[src/rtl/reg_bank_write_16x16.sv]
// Write side of the 16 x WIDTH register bank: write demux with valid/ready handshake, plus a sequenced clear engine.
// Optional build macro REG0_ZERO_EN: R[0] is hardwired to zero and has no storage.

module reg_bank_write_16x16_slot #(
    parameter int         WIDTH = 16,
    parameter logic [3:0] IDX   = 4'd0
) (
    input  logic             clk,
    input  logic             rst,
    input  logic             wr_accept,
    input  logic [3:0]       wr_addr,
    input  logic [WIDTH-1:0] wr_data,
    input  logic             clr_active,
    input  logic [3:0]       clr_cnt,
    output logic [WIDTH-1:0] r_q
);

    logic [WIDTH-1:0] r_d;

    // Writes only happen in IDLE and clears only in CLEAR, so the two enables never collide.
    always_comb begin
        r_d = r_q;
        if (wr_accept && (wr_addr == IDX)) begin
            r_d = wr_data;
        end else if (clr_active && (clr_cnt == IDX)) begin
            r_d = '0;
        end
    end

    always_ff @(posedge clk or posedge rst) begin
        if (rst) begin
            r_q <= '0;
        end else begin
            r_q <= r_d;
        end
    end

endmodule

module reg_bank_write_16x16 #(
    parameter int WIDTH = 16
) (
    input  logic                  clk,
    input  logic                  rst,
    input  logic                  wr_valid,
    output logic                  wr_ready,
    input  logic [3:0]            wr_addr,
    input  logic [WIDTH-1:0]      wr_data,
    input  logic                  clr_req,
    output logic                  busy,
    output logic                  wr_done,
    output logic [16*WIDTH-1:0]   q_flat
);

    // Handshake: a write transfers on a rising edge where wr_valid and wr_ready are both 1;
    // wr_ready depends only on the state flop, so the source must hold wr_valid/wr_addr/wr_data until then.
    typedef enum logic {
        IDLE  = 1'b0,
        CLEAR = 1'b1
    } state_t;

    state_t     state_q, state_d;
    logic [3:0] clr_cnt_q, clr_cnt_d;
    logic       wr_done_q, wr_done_d;
    logic       wr_accept;

    always_comb begin
        state_d   = state_q;
        clr_cnt_d = clr_cnt_q;
        wr_accept = 1'b0;
        case (state_q)
            IDLE: begin
                wr_accept = wr_valid;
                if (clr_req) begin
                    state_d   = CLEAR;
                    clr_cnt_d = 4'd0;
                end
            end
            CLEAR: begin
                // clr_req is not looked at here, so a repeated request cannot restart the sweep.
                clr_cnt_d = clr_cnt_q + 4'd1;
                if (clr_cnt_q == 4'd15) begin
                    state_d = IDLE;
                end
            end
            default: begin
                state_d = IDLE;
            end
        endcase
        wr_done_d = wr_accept;
    end

    always_ff @(posedge clk or posedge rst) begin
        if (rst) begin
            state_q   <= IDLE;
            clr_cnt_q <= 4'd0;
            wr_done_q <= 1'b0;
        end else begin
            state_q   <= state_d;
            clr_cnt_q <= clr_cnt_d;
            wr_done_q <= wr_done_d;
        end
    end

    assign wr_ready = (state_q == IDLE);
    assign busy     = (state_q == CLEAR);
    assign wr_done  = wr_done_q;

    for (genvar g = 0; g < 16; g++) begin : g_reg
`ifdef REG0_ZERO_EN
        if (g == 0) begin : g_zero
            assign q_flat[WIDTH-1:0] = '0;
        end else begin : g_store
            reg_bank_write_16x16_slot #(
                .WIDTH (WIDTH),
                .IDX   (4'(g))
            ) u_slot (
                .clk        (clk),
                .rst        (rst),
                .wr_accept  (wr_accept),
                .wr_addr    (wr_addr),
                .wr_data    (wr_data),
                .clr_active (busy),
                .clr_cnt    (clr_cnt_q),
                .r_q        (q_flat[WIDTH*g +: WIDTH])
            );
        end
`else
        begin : g_store
            reg_bank_write_16x16_slot #(
                .WIDTH (WIDTH),
                .IDX   (4'(g))
            ) u_slot (
                .clk        (clk),
                .rst        (rst),
                .wr_accept  (wr_accept),
                .wr_addr    (wr_addr),
                .wr_data    (wr_data),
                .clr_active (busy),
                .clr_cnt    (clr_cnt_q),
                .r_q        (q_flat[WIDTH*g +: WIDTH])
            );
        end
`endif
    end

endmodule
[config.mk]
export PLATFORM = ihp-sg13g2
export DESIGN_NAME = reg_bank_write_16x16
export DESIGN_NICKNAME = d
export VERILOG_FILES = /design/src/rtl/reg_bank_write_16x16.sv
export SDC_FILE = /design/constraint.sdc
export NUM_CORES = 1
export LEC_CHECK = 0
export ABC_AREA = 1
export BUFFER_PORTS_ARGS = -buffer_cell sg13g2_buf_2
export CAP_MARGIN = 20
export CORE_ASPECT_RATIO = 0.7
export CORE_MARGIN = 22
export CORE_UTILIZATION = 45
export CTS_CLUSTER_SIZE = 7
export DETAILED_ROUTE_END_ITERATION = 8
export MAX_ROUTING_LAYER = Metal4
export PLACE_DENSITY = 0.69
export SLEW_MARGIN = 10
export SYNTH_ARGS = -nofsm -noshare
export SYNTH_HDL_FRONTEND = slang
export SYNTH_SLANG_ARGS = --single-unit
[constraint.sdc]
create_clock -name clk -period 14.3 [get_ports clk]
set_input_delay 2.145 -clock clk [delete_from_list [all_inputs] [get_ports clk]]
set_output_delay 2.145 -clock clk [all_outputs]
set_load 0.03 [all_outputs]
==> results of run 1 <==
==> per-layer routing <==
metal | track usage, % | part of all wire, % | up-vias
Metal1 | - | - | 5065
Metal2 | 24.7 | 51 | 4781
Metal3 | 17.9 | 47 | 204
Metal4 | 0 | 2.1 | 0
Metal5 | - | 0 | -
==> worst max path at each step <==
stage,end,slack (ps),cells after the start
final,g_reg[4].g_store.u_slot.r_q[6],10680,8
after global routing,g_reg[4].g_store.u_slot.r_q[2],10580,8
after CTS,g_reg[4].g_store.u_slot.r_q[4],10710,8
after detailed placement,g_reg[4].g_store.u_slot.r_q[4],10360,8
after global placement,g_reg[4].g_store.u_slot.r_q[4],10430,8
after floorplan,busy,7520,1
==> cells in the final DEF (no fill, tap or decap) <==
master,n
buf_8,9
a22oi_1,1
nand2b_1,96
buf_16,40
nor2_2,4
inv_4,1
dfrbpq_1,262
nand2_2,55
nor2b_1,4
nand3_1,393
inv_1,9
nand2_1,264
buf_1,195
nor2b_2,1
nor2_1,5
buf_2,282
a21oi_1,1
o21ai_1,3
inv_8,3
inv_2,1
nor3_2,2
==> tightest hold or removal path, delay by kind of cell, from the launching register on <==
family | cells | cell delay (ps)
AND/OR/NAND/NOR | 2 | 80
flip-flops | 1 | 170
==> per-stage QoR <==
step,utilization [%],instances
after floorplan,-,1224
after global placement,50.5,1581
after detailed placement,50.5,1581
after CTS,54.8,1631
after global routing,54.8,1631
final,54.8,1631
==> state kept, by name, summed over array words and instances, names as in the netlist <==
name                  count
clr_cnt_q                 4
busy                      1
wr_done                   1
g.g_store.u_slot.r_q    256
==> logic make-up (layout without fill, tap and decap cells) <==
logic type	after synthesis	count (layout)
AO/OA/AOI/OAI	5	5
buffers and inverters	133	540
flip-flops	262	262
AND/OR/NAND/NOR	824	824
==> final cells by class <==
cell class | count | area (µm²) | area share [%]
sequential | 262 | 12800 | 49.1
timing repair buffer | 477 | 3970 | 15.2
multi-input combinational | 829 | 7160 | 27.4
inverter | 13 | 111 | 0.424
clock buffer | 49 | 2030 | 7.76
clock inverter | 1 | 10.9 | 0.0417
==> power by group through the flow <==
stage          Sequential (mW)  Clock, mW  Combinational, mW
2_1_floorplan             1.32          0              0.135
3_3_place_gp              1.22          0              0.368
4_1_cts                   1.22      0.679              0.376
3_5_place_dp              1.22          0              0.375
6_report                  1.21      0.676              0.372
5_1_grt                   1.22      0.706              0.402
==> impl_metrics.toml, run 1 <==
[floorplanning]
ios = 283
initial_utilization_pct = 45.7
row_count = 48
die_w_um = 307
tapCellCount = 0
core_area_mm2 = 0.0476
die-area_mm2 = 0.0700
die-height_um = 228

[timing]
timing.setup.tns_ps = 0
fin_crit_sh_pct = 25.3
hold_viol_final = 0
finClkSkew_ps = 8.65
rsz0062_at_grt = "no"
drv_fanout = 0
setup_ws_ps = 10680
slew_headroom_pct = 78.8
max_slew.worst_pin.slew_ps = 531
whs_ps = 288
fmax_mhz = 276
min_period_ps = 3620
setup_violations = 0
drv_slew = 0

[yosys]
synth.most_common_cell = "nand3_1"
netlist_top_cells_area = "dfrbpq_1 (59%), nand3_1 (16%), nand2_1 (8.8%)"
syn-num-nets = 1248
synth_area_leader_cell = "dfrbpq_1"
ys_warn_count = 1
synth-compound-area-share_pct = 0.216
yosysSeqAreaShare_pct = 58.9
yosysUniqueCellTypes = 21
netlist_instances = 1224
ys.flop_type = "dfrbpq_1"
synth_comb_area_leader = "simple AND/OR/NAND/NOR gates"
synth-simple-area-share_pct = 32.6
avgSynthCellArea_um2 = 17.8
synthTopCellsByCount = "nand3_1 (393), nand2_1 (264), dfrbpq_1 (262)"
synth_xor_area_share_pct = 0
ys_ff_latch = 262
synthMuxAreaShare_pct = 0
synth.top_cell.area_share_pct = 58.9
syn_area_mm2 = 0.0218

[finish]
syn2layout_area_growth_pct = 19.9
fillers = 2610
final_nets = 1654
stdcell_area_mm2 = 0.0261
final_layout_size_suffix_gt1_share_pct = 24.4
diodes = 0

[drt]
metal4_length_mm = 1.18
antenna_left = 0
first_pass_iters = 5
first_iter_violations = 562
route.metal3.wl_mm = 27.2
wirelength_metal2_mm = 29.1
avgViaCountPerCell = 6.16
finalWirelength_mm = 57.5
vias = 10050
wl_per_cell_um = 35.2
remaining_drc_errors = 0

[clocking]
cts_root_buffer = "buf_8"
cts_resized = 0
htreeDepth = 3
cts_buffers = 47
clockBufferDepth = 3
cts_setup_buffers = 0
ctsHoldBuffers = 0
cts.sinks = 262
clkLatencyLatePin_ps = 310
cts_tree = "done"
cts.clk_slew.worst_paths_ps = 20

[pwr]
p_int_mw = 1.72
switchingPower_mw = 0.538
total_power_mw = 2.26
clkPwrFrac_pct = 29.9
powerDensity_mw_per_mm2 = 86.6
p_seq_share_pct = 53.7
irDropWorstVdd_uv = 2390
switching_share_pct = 23.8
comb_power_share_pct = 16.4
p_leak_nw = 1510

[critical_path]
worstPathArrival_ps = 3750
r2r_start = "busy"
setup.worst_path.start_class = "primary input"
worstPathRequired_ps = 14430
crit_chain = "buf_2, inv_1, buf_1, buf_1, buf_1, buf_1, buf_1, buf_1"
r2r_setup_slack_ps = 12430
max_stage_delay_ps = 240
crit_path_start = "rst"
critPathCaptureType = "async pin"
crit_slowest_cell = "buf_1"
reg2reg_to = "g_reg[1].g_store.u_slot.r_q[3]"
crit_family = "buffers and inverters"
cp_max_fo = 8
path_common_cell = "buf_1"
rr_worst_depth = 9
critical_path_class = "primary input to async pin"
path_buf_inv = 8

[global_routing]
grt_max_degree = 9
grtUsageTotal_pct = 14.5
grt-ovfl-total = 0
antenna_found_initial = 0
grt_pass1_wl_mm = 83.0
grt_pass1_vias = 10383

[job]
timing.max_cap.violations = 0

[min_path]
min_from = "g_reg[2].g_store.u_slot.r_q[0]"
hold_depth = 2
holdPathEnd = "g_reg[2].g_store.u_slot.r_q[0]"
min_path_type = "register to register"

[place]
dp_hpwl_mm = 44.9
gp_congestion = 0.708
numPortBuffers = 282
dp_slack_ps = 10360
dpl_cell_area_mm2 = 0.0241

[outcome]
status = "finished clean"
Power figures use the tool's default switching activity.
==> run 2: changes to the inputs <==
ABC_AREA = 0   (was 1)
PLACE_DENSITY = 0.73   (was 0.69)
clock period = 3 ns   (was 14.3 ns; I/O delays follow)
==> run 2 against run 1 <==
  * Critical path depth is the same
  * Design area shrank 4.5%
  * Via count shrank 16%
  * Synthesized cell count shrank 17%
  * Sequential share of layout area grew 2.3 points
  * Wire length shrank 10%
  * Register-to-register slack lost 11000 ps
==> impl_metrics.toml, run 2 <==
[outcome]
status = "finished clean"

[finish]
diodes = 0
reg_top3 = "g.g_store.u_slot.r_q: 256 flops, clr_cnt_q: 4 flops"
layout_common_cells = "buf_2 (284), dfrbpq_1 (262), a21o_1 (178)"
final_nets = 1434
largest_register_ffs = 256
largest-register = "g.g_store.u_slot.r_q"
ff_latch_area_mm2 = 0.0128
syn2layout_area_growth_pct = 23.8
fin_cells = 1411
final_layout_size_suffix_gt1_share_pct = 25.7
multi_input_area_mm2 = 0.00599
fillers = 2262
final_common_cell = "buf_2"

[place]
gp_congestion = 0.766
numPortBuffers = 282
dp_slack_ps = 952
dp_hpwl_mm = 40.6
dp_cells = 1361

[floorplanning]
core_area_mm2 = 0.0439
initial_utilization_pct = 45.9
row_count = 46
die_w_um = 297
die-height_um = 221
tapCellCount = 0
ios = 283
die-area_mm2 = 0.0656

[pwr]
irDropWorstVdd_uv = 5490
powerDensity_mw_per_mm2 = 412
p_leak_nw = 1370

[critical_path]
crit_slowest_cell = "dfrbpq_1"
worstPathRequired_ps = 3170
worstPathArrival_ps = 2040
r2r_start = "busy"
path_common_cell = "buf_1"
critPathCaptureType = "register"
rr_worst_depth = 8
r2r_setup_slack_ps = 1130
critical_path_class = "register to register"
max_stage_delay_ps = 240
cp_max_fo = 8
crit_chain = "nand2b_1, buf_1, buf_1, nor3_2, nand2b_1, buf_1, buf_1, o21ai_1"
setup.worst_path.start_class = "register"
reg2reg_to = "g_reg[11].g_store.u_slot.r_q[5]"

[clocking]
htreeDepth = 3
cts_tree = "done"
cts_buffers = 47
clkLatencyLatePin_ps = 310
cts.sinks = 262
ctsHoldBuffers = 0
cts_setup_buffers = 0
cts.clk_slew.worst_paths_ps = 30
cts_root_buffer = "buf_8"
clockBufferDepth = 3
cts_resized = 0

[timing]
drv_fanout = 0
min_period_ps = 1870
drv_slew = 0
setup_ws_ps = 1130
finClkSkew_ps = 9.64
rsz0062_at_grt = "no"
setup_violations = 0
hold_viol_final = 0
whs_ps = 296
fin_crit_sh_pct = 62.3
fmax_mhz = 535
slew_headroom_pct = 86.9
timing.setup.tns_ps = 0
max_slew.worst_pin.slew_ps = 327

[global_routing]
gr-max-usage-layer = "Metal2"
antenna_found_initial = 0
grtUsagemetal4_pct = 0
grt_pass1_wl_mm = 74.9
grt-ovfl-total = 0
grt_max_degree = 9
grt_pass1_vias = 9082
grtUsageTotal_pct = 14.1
globalRoutemetal3Util_pct = 17.6
grtUsagemetal2_pct = 23.6

[yosys]
netlist_instances = 1013
avgSynthCellArea_um2 = 19.9
synth.top_cell.area_share_pct = 63.7
syn_area_mm2 = 0.0201
ys_ff_latch = 262
synthTopCellsByCount = "dfrbpq_1 (262), a21o_1 (178), and2_1 (177)"
yosysUniqueCellTypes = 25
ys_warn_count = 1
synth.most_common_cell = "dfrbpq_1"
ys.flop_type = "dfrbpq_1"
synth_area_leader_cell = "dfrbpq_1"
yosysSeqAreaShare_pct = 63.7
syn-num-nets = 1037
netlist_top_cells_area = "dfrbpq_1 (64%), a21o_1 (11%), and2_1 (8.0%)"

[min_path]
min_from = "g_reg[3].g_store.u_slot.r_q[7]"
min_path_type = "register to register"
holdPathEnd = "g_reg[3].g_store.u_slot.r_q[7]"
hold_depth = 2

[drt]
antenna_left = 0
route.metal3.wl_mm = 25.0
wl_per_cell_um = 36.5
finalWirelength_mm = 51.5
avgViaCountPerCell = 6.01
first_iter_violations = 407
metal4_length_um = 669
wirelength_metal2_mm = 25.8
first_pass_iters = 4
vias = 8487
remaining_drc_errors = 0

[job]
timing.max_cap.violations = 0
-- run 2: cell types whose count changed after synthesis, moves of 5 or more --
cell      before  now
nor3_2         2   12
buf_1         47   37
buf_2         10   17
nand2_2       55    0
nand3_1      393    4
nand2b_1      96   14
o21ai_1        3   84
buf_8         27    6
a21o_1         0  178
nand2_1      264   84
and2_1         0  177
nor2_1         5   10
inv_1          9   85
buf_4         33   17
-- run 2: worst max-delay path: cells and delay by family, from the launching register on --
family / cells / cell delay [ps]
flip-flops: 1 / 240
AO/OA/AOI/OAI: 1 / 110
AND/OR/NAND/NOR: 3 / 520
buffers and inverters: 4 / 870
-- run 2: cell families (layout without fill, tap and decap cells) --
| kind of cell | count (synthesis) | in the layout | synth area share (%) |
|---|---|---|---|
| DFF | 262 | 262 | 63.7 |
| AOI/OAI and AO/OA | 266 | 266 | 15.3 |
| and+or+nand+nor | 322 | 322 | 14.5 |
| buffers and inverters | 163 | 561 | 6.55 |
-- run 2: routing by layer --
layer | up-vias | share of wire (%)
Metal1 | 4263 | -
Metal2 | 4130 | 50
Metal3 | 94 | 49
Metal4 | 0 | 1.3
Metal5 | - | 0
-- run 2: metrics by stage --
| step | power [mW] | instance area, µm² | utilization (%) |
|---|---|---|---|
| after global routing | 10.6 | 24900 | 56.8 |
| final | 10.3 | 24900 | 56.8 |
| after global placement | 7.07 | 22900 | 52.2 |
| after CTS | 10.3 | 24900 | 56.8 |
| after detailed placement | 7.10 | 22900 | 52.2 |
| after floorplan | 6.55 | 20100 | - |
-- run 2: where the power goes --
part	internal, mW	switching [mW]	total, mW
Combinational	0.493	0.996	1.49
Sequential	5.37	0.197	5.57
Clock	2.15	1.07	3.22
Total	8.02	2.26	10.3
-- run 2: worst max path at each step --
stage | start | end | slack, ps
2_1_floorplan | rst | busy | 100
3_3_place_gp | wr_valid | g_reg[11].g_store.u_slot.r_q[1] | 990
3_5_place_dp | wr_valid | g_reg[11].g_store.u_slot.r_q[5] | 950
4_1_cts | busy | g_reg[11].g_store.u_slot.r_q[5] | 1140
5_1_grt | busy | g_reg[8].g_store.u_slot.r_q[1] | 990
6_report | busy | g_reg[11].g_store.u_slot.r_q[5] | 1130
-- run 2: layout make-up --
type | count | area share [%]
clock inverters | 1 | 0.0437
clock buffers | 49 | 8.13
inverters | 85 | 1.86
multi-input cells | 588 | 24.0
flip-flops and latches | 262 | 51.5
repair buffers | 426 | 14.5
==> run 3: changes to the inputs <==
ABC_AREA = 1   (was 0)
PLACE_DENSITY = 0.72   (was 0.73)
clock period = 1.6 ns   (was 3 ns; I/O delays follow)
==> run 3 against run 2 <==
  * Cell count is 18% higher
  * Design area increased by 6.3%
  * Sequential cell count unchanged
  * Via count increased by 22%
  * Sequential share of layout area shrank 3.0 points
  * Fmax grew 41%
  * Combinational power increased by 130%
  * Sequential power increased by 94%
  * First-iteration DRC count increased by 37%
  * Critical path type unchanged
  * Global-route usage is 0.88 points higher
  * Largest cell class unchanged
  * Register-to-register slack got worse by 860 ps
==> impl_metrics.toml, run 3 (synthesis results as in run 1) <==
[pwr]
powerDensity_mw_per_mm2 = 765
p_leak_nw = 1500
irDropWorstVdd_uv = 9950
total_power_mw = 20.3

[clocking]
cts_buffers = 47
cts.sinks = 262
cts_setup_buffers = 0
ctsHoldBuffers = 0
htreeDepth = 3
clockBufferDepth = 3
clkLatencyLatePin_ps = 310
cts_root_buffer = "buf_8"
cts.clk_slew.worst_paths_ps = 30
cts_resized = 0
cts_tree = "done"

[critical_path]
critical_path_class = "register to register"
worstPathRequired_ps = 1780
critPathCaptureType = "register"
cp_max_fo = 8
crit_slowest_cell = "dfrbpq_1"
worstPathArrival_ps = 1510
crit_path_start = "busy"
crit_chain = "buf_1, nand2_2, nor2_2, nand2_2, buf_1, nand3_1, nand2_1"
max_stage_delay_ps = 270
r2r_start = "busy"
setup.worst_path.start_class = "register"

[drt]
remaining_drc_errors = 0
vias = 10347
wl_per_cell_um = 35.4
finalWirelength_mm = 59.0
route.metal3.wl_mm = 27.4
wirelength_metal2_mm = 29.8
first_iter_violations = 557
antenna_left = 0
metal4_length_mm = 1.81
avgViaCountPerCell = 6.20
first_pass_iters = 5

[global_routing]
grt-ovfl-total = 0
antenna_found_initial = 0
grt_max_degree = 9
grt_pass1_vias = 10687
grt_pass1_wl_mm = 85.4
grtUsageTotal_pct = 15.0

[finish]
reg_top3 = "g.g_store.u_slot.r_q: 256 flops, clr_cnt_q: 4 flops"
diodes = 0
final_layout_size_suffix_gt1_share_pct = 25.6
final_common_cell = "nand3_1"
layout_common_cells = "nand3_1 (393), buf_2 (304), nand2_1 (264)"
largest_register_ffs = 256
largest-register = "g.g_store.u_slot.r_q"
syn2layout_area_growth_pct = 21.6
final_nets = 1691
postLayoutCoreUtil_pct = 55.6

[floorplanning]
row_count = 48
tapCellCount = 0
core_area_mm2 = 0.0476
die-height_um = 228
ios = 283
die_w_um = 307
initial_utilization_pct = 45.7
die-area_mm2 = 0.0700

[timing]
rsz0062_at_grt = "no"
finClkSkew_ps = 5.87
max_slew.worst_pin.slew_ps = 404
drv_fanout = 0
timing.setup.tns_ps = 0
fin_crit_sh_pct = 82.9
drv_slew = 0
whs_ps = 116
slew_headroom_pct = 83.9
fmax_mhz = 754
min_period_ps = 1330
hold_viol_final = 0
setup_violations = 0

[job]
timing.max_cap.violations = 0

[outcome]
status = "finished clean"

[place]
dp_hpwl_mm = 46.3
gp_congestion = 0.729
numPortBuffers = 282

[min_path]
min_path_type = "primary input to register"
min_from = "wr_valid"
run 3: final cells by class:
| cell class | count | area, µm² |
|---|---|---|
| Inverter | 13 | 116 |
| Clock inverter | 1 | 10.9 |
| Clock buffer | 49 | 2030 |
| Timing Repair Buffer | 514 | 4340 |
| Multi-Input combinational cell | 829 | 7160 |
| Fill cell | 2584 | 21100 |
| Sequential cell | 262 | 12800 |
run 3: critical path, delay by kind of cell, from the launching register on:
family,cells,cell delay [ps]
buf+inv,2,360
flops,1,270
simple gates,5,560
run 3: path summary, 6_finish.rpt:
path	depth (start not counted)	endpoint	slack (ps)
setup reg to reg	7	g_reg[8].g_store.u_slot.r_q[11]	270
hold reg to reg	2	g_reg[7].g_store.u_slot.r_q[10]	290
hold / removal	3	wr_done	120
setup / recovery	7	g_reg[8].g_store.u_slot.r_q[11]	270
max in group asynchronous	5	g_reg[5].g_store.u_slot.r_q[4]	750
min in group asynchronous	3	g_reg[11].g_store.u_slot.r_q[8]	270
run 3: power by group:
group | internal, mW | total (mW) | switching, mW
Combinational | 1.02 | 3.38 | 2.36
Sequential | 10.4 | 10.8 | 0.473
Clock | 4.03 | 6.05 | 2.02
Total | 15.4 | 20.3 | 4.85
run 3: through the flow:
step / setup slack, ps / area (µm²) / instances
4_1_cts: 244 / 26500 / 1668
3_3_place_gp: 272 / 24500 / 1618
3_5_place_dp: 248 / 24500 / 1618
5_1_grt: 169 / 26500 / 1668
6_report: 274 / 26500 / 1668
2_1_floorplan: 2.56 / 21800 / 1224
run 3: routing by layer:
layer,track usage [%],up-vias,part of all wire [%]
Metal1,-,5130,-
Metal2,25.5,4948,50
Metal3,18.3,269,46
Metal4,0.174,0,3.1
Metal5,-,-,0
